Note: the PDK is modified. The flow below ran on ASAP7 with modified .lib files, in which the cells' delays, pin capacitances and power were randomly rescaled. The results are therefore not those of the original ASAP7. The other PDK files (.lef, .gds, wire RC) are unchanged.

**src/rtl/prio_code_decoder.sv**
```systemverilog
// Receives 2-bit priority codes over valid/ready, buffers them in a FIFO and
// replays each one as a timed one-hot pulse on a_out/b_out/c_out.
module prio_code_decoder #(
  parameter int DEPTH     = 4,
  parameter int PULSE_LEN = 2,
  parameter int GAP_LEN   = 1
) (
  input  logic                     clk,
  input  logic                     rst,
  input  logic [1:0]               code_in,
  input  logic                     code_valid,
  output logic                     code_ready,
  output logic                     a_out,
  output logic                     b_out,
  output logic                     c_out,
  output logic                     busy,
  output logic [$clog2(DEPTH):0]   fifo_count,
  output logic [7:0]               event_count
);

  localparam int AW      = $clog2(DEPTH);
  localparam int CNT_MAX = (PULSE_LEN > GAP_LEN) ? PULSE_LEN : GAP_LEN;
  localparam int CW      = (CNT_MAX > 1) ? $clog2(CNT_MAX) : 1;

  localparam logic [CW-1:0] PULSE_LOAD = CW'(PULSE_LEN - 1);
  localparam logic [CW-1:0] GAP_LOAD   =
    CW'((GAP_LEN > 0) ? GAP_LEN - 1 : 0);
  localparam logic [AW:0]   FULL_CNT   = (AW+1)'(DEPTH);

  localparam logic [1:0] IDLE  = 2'd0;
  localparam logic [1:0] PULSE = 2'd1;
  localparam logic [1:0] GAP   = 2'd2;

  logic [1:0]    mem [DEPTH];
  logic [AW-1:0] wr_ptr;
  logic [AW-1:0] rd_ptr;
  logic [AW:0]   count;
  logic [1:0]    state;
  logic [CW-1:0] cnt;
  logic [1:0]    head;
  logic          push;
  logic          pop;

  assign code_ready = (count != FULL_CNT);
  assign push       = code_valid && code_ready;
  assign pop        = (state == IDLE) && (count != '0);
  assign head       = mem[rd_ptr];
  assign fifo_count = count;
  assign busy       = (state != IDLE) || (count != '0);

  // Storage needs no reset: stale entries are unreachable once pointers clear.
  always_ff @(posedge clk) begin
    if (push) mem[wr_ptr] <= code_in;
  end

  always_ff @(posedge clk or posedge rst) begin
    if (rst) begin
      wr_ptr <= '0;
      rd_ptr <= '0;
      count  <= '0;
    end else begin
      if (push) wr_ptr <= wr_ptr + 1'b1;
      if (pop)  rd_ptr <= rd_ptr + 1'b1;
      unique case ({push, pop})
        2'b10:   count <= count + 1'b1;
        2'b01:   count <= count - 1'b1;
        default: count <= count;
      endcase
    end
  end

  always_ff @(posedge clk or posedge rst) begin
    if (rst) begin
      state       <= IDLE;
      cnt         <= '0;
      a_out       <= 1'b0;
      b_out       <= 1'b0;
      c_out       <= 1'b0;
      event_count <= '0;
    end else begin
      unique case (state)
        IDLE: begin
          if (pop && head != 2'b00) begin
            a_out       <= (head == 2'b11);
            b_out       <= (head == 2'b10);
            c_out       <= (head == 2'b01);
            cnt         <= PULSE_LOAD;
            state       <= PULSE;
            event_count <= event_count + 8'd1;
          end
        end
        PULSE: begin
          if (cnt == '0) begin
            a_out <= 1'b0;
            b_out <= 1'b0;
            c_out <= 1'b0;
            cnt   <= GAP_LOAD;
            state <= (GAP_LEN == 0) ? IDLE : GAP;
          end else begin
            cnt <= cnt - 1'b1;
          end
        end
        GAP: begin
          if (cnt == '0) state <= IDLE;
          else           cnt   <= cnt - 1'b1;
        end
        default: state <= IDLE;
      endcase
    end
  end

endmodule

```
**config.mk**
```make
export PLATFORM = asap7
export DESIGN_NAME = prio_code_decoder
export DESIGN_NICKNAME = d
export VERILOG_FILES = /design/src/rtl/prio_code_decoder.sv
export SDC_FILE = /design/constraint.sdc
export NUM_CORES = 1
export LEC_CHECK = 0
export BC_NLDM_LIB_FILES = /design/modified/asap7sc7p5t_AO_RVT_FF_nldm_211120.lib /design/modified/asap7sc7p5t_INVBUF_RVT_FF_nldm_220122.lib /design/modified/asap7sc7p5t_OA_RVT_FF_nldm_211120.lib /design/modified/asap7sc7p5t_SIMPLE_RVT_FF_nldm_211120.lib /design/modified/asap7sc7p5t_SEQ_RVT_FF_nldm_220123.lib
export BUFFER_PORTS_ARGS = -buffer_cell BUFx4_ASAP7_75t_R
export CAP_MARGIN = 15
export CORE_MARGIN = 1.2
export CORE_UTILIZATION = 25
export CORNER = BC
export DETAILED_ROUTE_END_ITERATION = 8
export HOLD_SLACK_MARGIN = 12.0
export PLACE_DENSITY = 0.4
export SLEW_MARGIN = 20
export SYNTH_ARGS = -nofsm -noshare
export SYNTH_HDL_FRONTEND = slang
export SYNTH_SLANG_ARGS = --single-unit
```
**constraint.sdc**
```tcl
# times in ps, capacitances in fF
create_clock -name clk -period 460 [get_ports clk]
set_input_delay 92 -clock clk [delete_from_list [all_inputs] [get_ports clk]]
set_output_delay 92 -clock clk [all_outputs]
set_load 0.5 [all_outputs]
```
**asap7_excerpts/config.mk**
```make
# From asap7/config.mk (excerpt)
# A value set with ?= is a default, which the design's own settings replace.
export DONT_USE_CELLS          = *x1p*_ASAP7* *xp*_ASAP7*
export DONT_USE_CELLS          += SDF* ICG*
export PLACE_DENSITY ?= 0.60
export MIN_ROUTING_LAYER       ?= M2
export MIN_CLK_ROUTING_LAYER   ?= M4
export MAX_ROUTING_LAYER       ?= M7
```
**asap7_excerpts/tech.lef**
```lef
# From asap7/lef/asap7_tech_1x_201209.lef (excerpt)
LAYER M1
  TYPE ROUTING ;
  DIRECTION VERTICAL ;
  PITCH 0.036 ;
  WIDTH 0.018 ;
END M1
LAYER M2
  TYPE ROUTING ;
  DIRECTION HORIZONTAL ;
  WIDTH 0.018 ;
  PITCH 0.045 0.036 ;
END M2
LAYER M3
  TYPE ROUTING ;
  DIRECTION VERTICAL ;
  PITCH 0.036 ;
  WIDTH 0.018 ;
END M3
LAYER M4
  TYPE ROUTING ;
  DIRECTION HORIZONTAL ;
  PITCH 0.048 ;
  WIDTH 0.024 ;
END M4
LAYER M5
  TYPE ROUTING ;
  DIRECTION VERTICAL ;
  PITCH 0.048 ;
  WIDTH 0.024 ;
END M5
LAYER M6
  TYPE ROUTING ;
  DIRECTION HORIZONTAL ;
  PITCH 0.064 ;
  WIDTH 0.032 ;
END M6
LAYER M7
  TYPE ROUTING ;
  DIRECTION VERTICAL ;
  PITCH 0.064 ;
  WIDTH 0.032 ;
  TYPE ROUTING ;
  DIRECTION VERTICAL ;
END M7
# From asap7/lef/asap7sc7p5t_28_R_1x_220121a.lef (excerpt)
SITE asap7sc7p5t
  CLASS CORE ;
  SIZE 0.054 BY 0.270 ;
END asap7sc7p5t
```
**asap7_excerpts/setRC.tcl**
```tcl
# From asap7/setRC.tcl (excerpt)
# kohm/um and fF/um, for estimates until the routed wires are extracted.
set_layer_rc -layer M2 -resistance 4.62311E-02 -capacitance 1.84542E-01
set_layer_rc -layer M3 -resistance 3.63251E-02 -capacitance 1.53955E-01
set_layer_rc -layer M4 -resistance 2.03083E-02 -capacitance 1.89434E-01
set_layer_rc -layer M5 -resistance 1.93005E-02 -capacitance 1.71593E-01
set_layer_rc -layer M6 -resistance 1.18619E-02 -capacitance 1.76146E-01
set_layer_rc -layer M7 -resistance 1.25311E-02 -capacitance 1.47030E-01
set_wire_rc -signal -resistance 3.23151E-02 -capacitance 1.73323E-01
set_wire_rc -clock -resistance 5.13971E-02 -capacitance 1.44549E-01
```
**asap7_excerpts/modified/cells.lib**
```liberty
/* modified .lib (not the original values) */
/* An excerpt, not the whole library; the values are the modified ones that the flow read. Cells:
   for some kinds of gate, the type with the most instances after synthesis. It also covers part of
   the worst setup path after layout. Delay tables are given for some arcs of that path, cut to the
   rows and columns near its slews and loads. The other tables are samples, cut to their first index
   points. All files have the units and conditions of the first. Other cells, attributes and tables
   are omitted. */
/* /design/modified/asap7sc7p5t_AO_RVT_FF_nldm_211120.lib (modified) */
library (asap7sc7p5t_AO_RVT_FF_nldm_211120) {
  delay_model : table_lookup;
  capacitive_load_unit (1,ff);
  leakage_power_unit : "1pW";
  time_unit : "1ps";
  voltage_unit : "1V";
  input_threshold_pct_fall : 50;
  input_threshold_pct_rise : 50;
  nom_voltage : 0.77;
  output_threshold_pct_fall : 50;
  output_threshold_pct_rise : 50;
  slew_lower_threshold_pct_fall : 10;
  slew_lower_threshold_pct_rise : 10;
  slew_upper_threshold_pct_fall : 90;
  slew_upper_threshold_pct_rise : 90;
  lu_table_template (delay_template_7x7_x1) {
    variable_1 : input_net_transition;
    variable_2 : total_output_net_capacitance;
  }
  cell (AO21x1_ASAP7_75t_R) {
    area : 0.08748;
    leakage_power () {
      value : 89.3965;
    }
    pin (Y) {
      direction : output;
      function : "(A1 * A2) + (B)";
      max_capacitance : 46.08;
      timing () {
        related_pin : "A1";
        timing_sense : positive_unate;
        timing_type : combinational;
        cell_rise (delay_template_7x7_x1) {
          index_1 ("5, 10");
          index_2 ("0.72, 1.44");
          values ( \
            "13.1669, 15.5959", \
            "14.1044, 16.5374" \
          );
        }
      }
    }
    pin (A1) {
      direction : input;
      capacitance : 0.81221;
      rise_capacitance : 0.81221;
      fall_capacitance : 0.801192;
    }
    pin (A2) {
      direction : input;
      capacitance : 0.830767;
      rise_capacitance : 0.830767;
      fall_capacitance : 0.830541;
    }
    pin (B) {
      direction : input;
      capacitance : 0.831147;
      rise_capacitance : 0.821132;
      fall_capacitance : 0.831147;
    }
  }
}
/* /design/modified/asap7sc7p5t_INVBUF_RVT_FF_nldm_220122.lib (modified) */
library (asap7sc7p5t_INVBUF_RVT_FF_nldm_211120) {
  lu_table_template (delay_template_7x7_x1) {
    variable_1 : input_net_transition;
    variable_2 : total_output_net_capacitance;
  }
  power_lut_template (power_template_7x7_x1) {
    variable_1 : input_transition_time;
    variable_2 : total_output_net_capacitance;
  }
  cell (BUFx4_ASAP7_75t_R) {
    area : 0.10206;
    pin (Y) {
      direction : output;
      function : "A";
      max_capacitance : 184.32;
      timing () {
        related_pin : "A";
        timing_sense : positive_unate;
        timing_type : combinational;
        cell_fall (delay_template_7x7_x1) {
          index_1 ("5, 10");
          index_2 ("2.88, 5.76");
          values ( \
            "18.3789, 20.867", \
            "19.8393, 22.373" \
          );
        }
      }
    }
    pin (A) {
      direction : input;
      capacitance : 0.6809;
      rise_capacitance : 0.6809;
      fall_capacitance : 0.680342;
    }
  }
  cell (BUFx6f_ASAP7_75t_R) {
    area : 0.1458;
    leakage_power () {
      value : 193.088;
    }
    pin (Y) {
      direction : output;
      function : "A";
      max_capacitance : 184.32;
    }
    pin (A) {
      direction : input;
      capacitance : 1.5598;
      rise_capacitance : 1.5598;
      fall_capacitance : 1.55566;
    }
  }
  cell (INVx1_ASAP7_75t_R) {
    area : 0.04374;
    leakage_power () {
      value : 21.2005;
    }
    pin (Y) {
      direction : output;
      function : "!A";
      max_capacitance : 46.08;
      timing () {
        related_pin : "A";
        timing_sense : negative_unate;
        timing_type : combinational;
        cell_fall (delay_template_7x7_x1) {
          index_1 ("10, 20");
          index_2 ("0.72, 1.44");
          values ( \
            "6.50147, 8.73038", \
            "8.18554, 11.1762" \
          );
        }
      }
      internal_power () {
        related_pin : "A";
        rise_power (power_template_7x7_x1) {
          index_1 ("5, 10");
          index_2 ("0.72, 1.44, 2.88");
          values ( \
            "0.0843016, 0.0868228, 0.0888916", \
            "0.0811679, 0.0826853, 0.0842211" \
          );
        }
      }
    }
    pin (A) {
      direction : input;
      capacitance : 0.717902;
      rise_capacitance : 0.717862;
      fall_capacitance : 0.717902;
    }
  }
}
/* /design/modified/asap7sc7p5t_OA_RVT_FF_nldm_211120.lib (modified) */
library (asap7sc7p5t_OA_RVT_FF_nldm_211120) {
  lu_table_template (delay_template_7x7_x1) {
    variable_1 : input_net_transition;
    variable_2 : total_output_net_capacitance;
  }
  cell (OA211x2_ASAP7_75t_R) {
    area : 0.11664;
    leakage_power () {
      value : 63.7246;
    }
    pin (Y) {
      direction : output;
      function : "(A1 * B * C) + (A2 * B * C)";
      max_capacitance : 92.16;
      timing () {
        related_pin : "A1";
        timing_sense : positive_unate;
        timing_type : combinational;
        cell_rise (delay_template_7x7_x1) {
          index_1 ("5, 10");
          index_2 ("1.44, 2.88, 5.76");
          values ( \
            "13.1641, 15.1256, 18.3652", \
            "14.1295, 16.0259, 19.2811" \
          );
        }
      }
    }
    pin (A1) {
      direction : input;
      capacitance : 0.643988;
      rise_capacitance : 0.6386;
      fall_capacitance : 0.643988;
    }
    pin (A2) {
      direction : input;
      capacitance : 0.678799;
      rise_capacitance : 0.67838;
      fall_capacitance : 0.678799;
    }
    pin (B) {
      direction : input;
      capacitance : 0.52005;
      rise_capacitance : 0.52005;
      fall_capacitance : 0.512046;
    }
    pin (C) {
      direction : input;
      capacitance : 0.532241;
      rise_capacitance : 0.532241;
      fall_capacitance : 0.522579;
    }
  }
}
/* /design/modified/asap7sc7p5t_SIMPLE_RVT_FF_nldm_211120.lib (modified) */
library (asap7sc7p5t_SIMPLE_RVT_FF_nldm_250407) {
  lu_table_template (delay_template_7x7) {
    variable_1 : input_net_transition;
    variable_2 : total_output_net_capacitance;
  }
  power_lut_template (power_template_7x7) {
    variable_1 : input_transition_time;
    variable_2 : total_output_net_capacitance;
  }
  cell (AND3x1_ASAP7_75t_R) {
    area : 0.08748;
    pin (Y) {
      direction : output;
      function : "(A * B * C)";
      max_capacitance : 46.08;
      timing () {
        related_pin : "C";
        timing_sense : positive_unate;
        timing_type : combinational;
        cell_rise (delay_template_7x7) {
          index_1 ("10, 20, 40");
          index_2 ("0.72, 1.44");
          values ( \
            "19.9405, 22.8528", \
            "21.2829, 24.205", \
            "23.2173, 26.221" \
          );
        }
      }
    }
    pin (A) {
      direction : input;
      capacitance : 0.810119;
      rise_capacitance : 0.809003;
      fall_capacitance : 0.810119;
    }
    pin (B) {
      direction : input;
      capacitance : 0.759434;
      rise_capacitance : 0.759434;
      fall_capacitance : 0.745582;
    }
    pin (C) {
      direction : input;
      capacitance : 0.800317;
      rise_capacitance : 0.800317;
      fall_capacitance : 0.785513;
    }
  }
  cell (AND3x2_ASAP7_75t_R) {
    area : 0.10206;
    cell_leakage_power : 76.3927;
    leakage_power () {
      value : 76.3927;
    }
    pin (Y) {
      direction : output;
      function : "(A * B * C)";
      max_capacitance : 92.16;
      timing () {
        related_pin : "A";
        timing_sense : positive_unate;
        timing_type : combinational;
        cell_rise (delay_template_7x7) {
          index_1 ("20, 40, 80");
          index_2 ("2.88, 5.76");
          values ( \
            "29.9891, 35.4188", \
            "35.0066, 40.5446", \
            "41.8973, 47.3856" \
          );
        }
      }
    }
    pin (A) {
      direction : input;
      capacitance : 0.811116;
      rise_capacitance : 0.810049;
      fall_capacitance : 0.811116;
    }
    pin (B) {
      direction : input;
      capacitance : 0.759295;
      rise_capacitance : 0.759295;
      fall_capacitance : 0.745674;
    }
    pin (C) {
      direction : input;
      capacitance : 0.800442;
      rise_capacitance : 0.800442;
      fall_capacitance : 0.785758;
    }
  }
  cell (NAND2x1_ASAP7_75t_R) {
    area : 0.08748;
    cell_leakage_power : 70.8321;
    leakage_power () {
      value : 70.8321;
    }
    pin (Y) {
      direction : output;
      function : "(!A) + (!B)";
      max_capacitance : 46.08;
      timing () {
        related_pin : "A";
        timing_sense : negative_unate;
        timing_type : combinational;
        cell_rise (delay_template_7x7) {
          index_1 ("5, 10, 20");
          index_2 ("0.72, 1.44, 2.88");
          values ( \
            "8.76308, 11.0256, 15.4237", \
            "10.6152, 12.8913, 17.3193", \
            "13.8926, 16.6007, 21.2033" \
          );
        }
      }
    }
    pin (A) {
      direction : input;
      capacitance : 1.26241;
      rise_capacitance : 1.26241;
      fall_capacitance : 1.22301;
    }
    pin (B) {
      direction : input;
      capacitance : 1.26424;
      rise_capacitance : 1.26236;
      fall_capacitance : 1.26424;
    }
  }
  cell (NOR2x1_ASAP7_75t_R) {
    area : 0.08748;
    cell_leakage_power : 27.5237;
    leakage_power () {
      value : 27.5237;
    }
    pin (Y) {
      direction : output;
      function : "(!A * !B)";
      max_capacitance : 46.08;
      timing () {
        related_pin : "A";
        timing_sense : negative_unate;
        timing_type : combinational;
        cell_rise (delay_template_7x7) {
          index_1 ("5, 10");
          index_2 ("0.72, 1.44, 2.88");
          values ( \
            "7.89409, 10.0919, 14.3906", \
            "9.31204, 11.58, 15.9002" \
          );
        }
      }
    }
    pin (A) {
      direction : input;
      capacitance : 1.37269;
      rise_capacitance : 1.32647;
      fall_capacitance : 1.37269;
    }
    pin (B) {
      direction : input;
      capacitance : 1.39128;
      rise_capacitance : 1.39128;
      fall_capacitance : 1.38881;
    }
  }
  cell (OR2x2_ASAP7_75t_R) {
    area : 0.08748;
    cell_leakage_power : 64.0794;
    leakage_power () {
      value : 64.0794;
    }
    pin (Y) {
      direction : output;
      function : "(A) + (B)";
      max_capacitance : 92.16;
      timing () {
        related_pin : "A";
        timing_sense : positive_unate;
        timing_type : combinational;
        cell_rise (delay_template_7x7) {
          index_1 ("5, 10");
          index_2 ("1.44, 2.88, 5.76");
          values ( \
            "9.14157, 10.649, 13.3063", \
            "10.1404, 11.6439, 14.3062" \
          );
        }
      }
    }
    pin (A) {
      direction : input;
      capacitance : 0.861179;
      rise_capacitance : 0.842267;
      fall_capacitance : 0.861179;
    }
    pin (B) {
      direction : input;
      capacitance : 0.858063;
      rise_capacitance : 0.858063;
      fall_capacitance : 0.857206;
    }
  }
  cell (TIEHIx1_ASAP7_75t_R) {
    area : 0.04374;
    cell_leakage_power : 0.622689;
    leakage_power () {
      value : 0.622689;
    }
    pin (H) {
      direction : output;
      function : "1";
    }
  }
  cell (XNOR2x2_ASAP7_75t_R) {
    area : 0.16038;
    cell_leakage_power : 100.337;
    leakage_power () {
      value : 100.337;
    }
    pin (Y) {
      direction : output;
      function : "(A * B) + (!A * !B)";
      max_capacitance : 92.16;
      timing () {
        related_pin : "A";
        timing_sense : non_unate;
        timing_type : combinational;
        cell_rise (delay_template_7x7) {
          index_1 ("5, 10, 20");
          index_2 ("1.44, 2.88");
          values ( \
            "15.7588, 17.4821", \
            "16.6369, 18.3643", \
            "18.1738, 19.8989" \
          );
        }
      }
      internal_power () {
        related_pin : "B";
        rise_power (power_template_7x7) {
          index_1 ("5, 10");
          index_2 ("1.44, 2.88, 5.76");
          values ( \
            "0.679068, 0.689784, 0.698879", \
            "0.672581, 0.682656, 0.692307" \
          );
        }
      }
    }
    pin (A) {
      direction : input;
      capacitance : 1.36362;
      rise_capacitance : 1.35555;
      fall_capacitance : 1.36362;
    }
    pin (B) {
      direction : input;
      capacitance : 1.27807;
      rise_capacitance : 1.27807;
      fall_capacitance : 1.15695;
    }
  }
}
/* /design/modified/asap7sc7p5t_SEQ_RVT_FF_nldm_220123.lib (modified) */
library (asap7sc7p5t_SEQ_RVT_FF_nldm_220123) {
  lu_table_template (delay_template_7x7) {
    variable_1 : input_net_transition;
    variable_2 : total_output_net_capacitance;
  }
  power_lut_template (passive_power_template_7x1) {
    variable_1 : input_transition_time;
  }
  cell (DFFASRHQNx1_ASAP7_75t_R) {
    area : 0.37908;
    leakage_power () {
      value : 177.324;
    }
    pin (QN) {
      direction : output;
      function : "IQN";
      max_capacitance : 46.08;
      timing () {
        related_pin : "CLK";
        timing_sense : non_unate;
        timing_type : rising_edge;
        cell_rise (delay_template_7x7) {
          index_1 ("20, 40, 80");
          index_2 ("5.76, 11.52");
          values ( \
            "39.1431, 49.864", \
            "41.696, 52.4126", \
            "45.0374, 55.7598" \
          );
        }
      }
    }
    pin (CLK) {
      direction : input;
      capacitance : 0.674224;
      rise_capacitance : 0.674224;
      fall_capacitance : 0.673964;
      internal_power () {
        when : "(!D * !RESETN * !SETN * !QN)";
        rise_power (passive_power_template_7x1) {
          index_1 ("5, 10, 20");
          values ( \
            "0.197355, 0.194499, 0.191733" \
          );
        }
      }
    }
    pin (D) {
      direction : input;
      capacitance : 0.835395;
      rise_capacitance : 0.835395;
      fall_capacitance : 0.831485;
    }
    pin (RESETN) {
      direction : input;
      capacitance : 1.0759;
      rise_capacitance : 1.0759;
      fall_capacitance : 1.07241;
    }
    pin (SETN) {
      direction : input;
      capacitance : 1.56038;
      rise_capacitance : 1.55723;
      fall_capacitance : 1.56038;
    }
    ff (IQN,IQNN) {
      clear : "!SETN";
      clocked_on : "CLK";
      next_state : "!D";
      preset : "!RESETN";
    }
  }
}
```
(results with the modified .lib)
# Use of the excerpt's cells after synthesis
# synth_cell_usage
cell_type	n	area_um2
INVx1	27	1.181
DFFASRHQNx1	21	7.961
AO21x1	10	0.875
NAND2x1	10	0.875
NOR2x1	9	0.787
XNOR2x2	8	1.283
OA211x2	6	0.700
AND3x2	6	0.612
AND3x1	5	0.437
OR2x2	5	0.437
BUFx6f	3	0.437
TIEHIx1	1	0.044
other types (14)	36	5.919
total	147	21.549

# Slew, load and delay along the final worst setup path
# With extracted wires. A load is pins plus wire; the timer also models wire resistance, so a delay can differ from the table's value at that load.
# layout_launch
kind	reg2out
launch_clk_at_ps	36.8
# layout_arcs
cell_type	pins	edges	input_wire_delay_ps	in_slew_ps	fanout	load_cap_fF	arc_delay_ps
DFFASRHQNx1	CLK -> QN	rise -> rise	0.0	22.1	7	7.60	42.2
AND3x2	A -> Y	rise -> rise	1.1	37.1	3	4.69	37.6
AND3x1	C -> Y	rise -> rise	0.2	23.7	1	0.84	22.1
INVx1	A -> Y	rise -> fall	0.1	11.4	1	0.75	6.8
BUFx4	A -> Y	fall -> fall	0.1	7.5	1	0.64	17.2
# layout_path_end
arrival_ps	164.2
required_ps	368.0
slack_ps	203.8

(results with the modified .lib)
==> flow_summary.json <==
{
  "critical-path-top-delay-family": "simple AND/OR/NAND/NOR gates",
  "grt_usage_pct": 3.58,
  "dr_total_vias": 1345,
  "cts.sinks": 29,
  "critPathCaptureType": "primary output",
  "synth_largest_area_cell": "DFFASRHQNx1",
  "route.detailed.wl_per_inst_um": 1.42,
  "drv_slew": 0,
  "post_cts_resized": 0,
  "yosys_warnings": 1,
  "dp_hpwl_um": 282,
  "async_flop_share_pct": 72.4,
  "drtAntennaViolNets": 0,
  "cts_post_setup_buffers_inserted": 0,
  "slew_headroom_pct": 40.9,
  "nNetsFinal": 196,
  "area_delta_synth_final_pct": 23.1,
  "cts_buffer_depth": 2,
  "ys_seq_area_share_pct": 47.8,
  "vdd_ir_drop_max_mv": 2.58,
  "synthFlopType": "DFFASRHQNx1",
  "holdWs_ps": 26.2,
  "netlist.area_leader.share_pct": 36.9,
  "seqCellArea_um2": 10.3,
  "setup_viol": 0,
  "numCtsBuffers": 5,
  "finalClockSkew_ps": 4.09,
  "critPathKind": "reg -> out",
  "cp.depth": 4,
  "clkTransAtPathRegs_ps": 26,
  "grt_setup_unrepaired": "no",
  "synth-seq-cells": 29,
  "postSynthAreaPerCell_um2": 0.147,
  "power.density_nw_per_um2": 17800,
  "maxCapViolCount": 0,
  "synth_cell_types": 26,
  "setup_tns_ps": 0,
  "r2r_cells": 4,
  "cp_max_fo": 7,
  "hold_violations": 0,
  "yosys-top-cells-area": "DFFASRHQNx1, DFFHQNx1, XNOR2x2",
  "cts-root-buf": "BUFx2",
  "multi_input_area_um2": 9.59,
  "critPathBufInv": 2,
  "num-fill-cells": 409,
  "place_area_um2": 26.0,
  "synth_most_common_cell": "INVx1",
  "core_area_um2": 82.3,
  "first_global_vias": 1307,
  "vias_per_cell": 5.21,
  "drcViolationCount": 0,
  "crit_chain": "AND3x2, AND3x1, INVx1, BUFx4",
  "cpMaxStageDelayCell": "DFFASRHQNx1",
  "syn_inst": 147,
  "rr_startpoint": "fifo_count[2]",
  "arrival_ps": 164,
  "fmax_mhz": 3900,
  "worstMarginPinSlew_ps": 189,
  "final_cell_area_um2": 26.5,
  "die-area_um2": 137,
  "fp-row-count": 33,
  "hold_path.class": "reg -> reg",
  "reg2reg_slack_ps": 281,
  "status": "finished clean",
  "gp_congestion": 0.487,
  "fin_util_pct": 32.2,
  "dr.pass1.iters": 2,
  "grt_pass1_wl_um": 621,
  "hold_buffers": 0,
  "grt_max_degree": 22,
  "die_y_um": 11.7,
  "io_pins": 21,
  "synth_commonest_cells": "INVx1, DFFASRHQNx1, AO21x1, NAND2x1, NOR2x1",
  "worstSetupStartpoint": "fifo_count[2]",
  "clk_latency_ps": 39,
  "max_stage_delay_ps": 42,
  "drive_above_1_share_pct": 32.8,
  "htreeDepth": 2,
  "crit_required_ps": 368,
  "drt-initial-drc-count": 44,
  "portBuffers": 20,
  "n_antenna_cell": 0,
  "worstSetupEndpoint": "busy",
  "leakage_uw": 0.0107,
  "grt_overflow_total": 0,
  "period_share_pct": 55.7,
  "synth_area_um2": 21.5,
  "die_w_um": 11.7,
  "initial_core_util_pct": 26.2,
  "timing.final.crit_period_ps": 256,
  "route.final.wire_length_um": 367,
  "startpoint_type": "flip-flop",
  "cts_tree": "built",
  "r2r_end": "a_out"
}
-- through the flow --
stage | cells | worst slack (ps) | power (µW)
after floorplan | 167 | 271 | 375
after global placement | 250 | 247 | 417
after detailed placement | 250 | 246 | 420
after CTS | 258 | 203 | 477
after global routing | 258 | 197 | 496
final | 258 | 204 | 471
-- cell usage in the layout, fill, tap and decap left out, types with 6 or more instances in the layout --
cell type,synthesis,layout
INVx1,27,27
DFFHQNx1,8,8
BUFx2,0,7
AND3x2,6,6
DFFASRHQNx1,21,21
BUFx4,0,20
AO21x1,10,10
XNOR2x1,7,7
OA211x2,6,6
NAND2x1,10,10
NOR2x1,9,9
TIEHIx1,1,21
XNOR2x2,8,8
-- worst reg2reg max path, stage by stage, from the launching register on --
cell         delay [ps]
DFFASRHQNx1          42
AND3x2               39
NOR2x2               35
NAND2x1              28
AO33x2               29
-- flip-flops by register name (all words and copies together) (netlist names) --
register and count:
fifo_count 3, wr_ptr 2, event_count 8, mem 8
c_out 1, state 2, cnt 1, b_out 1
rd_ptr 2, a_out 1
-- cell families (layout without fill, tap and decap cells) --
group,after synthesis,in the layout,synth area share [%]
buffers and inverters,30,55,7.51
XOR/XNOR,15,15,11.6
AO/OA/AOI/OAI,24,24,11.6
other,1,21,0.203
flip-flops,29,29,47.8
AND/OR/NAND/NOR,48,48,21.2
-- area by class of cell --
class | count | share of cell area (%)
timing repair buffer | 20 | 7.70
clock inverter | 1 | 0.220
multi-input combinational | 87 | 36.2
clock buffer | 7 | 1.92
inverter | 27 | 4.45
tap | 66 | 7.26
sequential | 29 | 38.8
tie | 21 | 3.46
-- report_power, final --
group	internal, µW	switching, µW	total (µW)
sequential	95.5	59.4	155
clock	16.3	39.7	56.1
combinational	112	149	260
total	224	248	471
-- worst min path at each step --
stage / depth (start not counted) / start / end / slack, ps
6_report: 1 / cnt / state[1] / 26
5_1_grt: 1 / cnt / state[1] / 27
4_1_cts: 1 / cnt / state[1] / 26
3_5_place_dp: 1 / cnt / state[1] / 26
3_3_place_gp: 1 / cnt / state[1] / 25
2_1_floorplan: 1 / cnt / state[1] / 25
-- routing by layer --
layer | GRT usage, % | vias up | wire length (µm)
M2 | 7.30 | 755 | 150
M5 | 1.55 | 0 | 15
M4 | 1.71 | 21 | 20
M3 | 7.00 | 41 | 180
M1 | - | 528 | -
M7 | 0 | - | 0
M6 | 0 | 0 | 0
(Power assumes the default switching activity.)
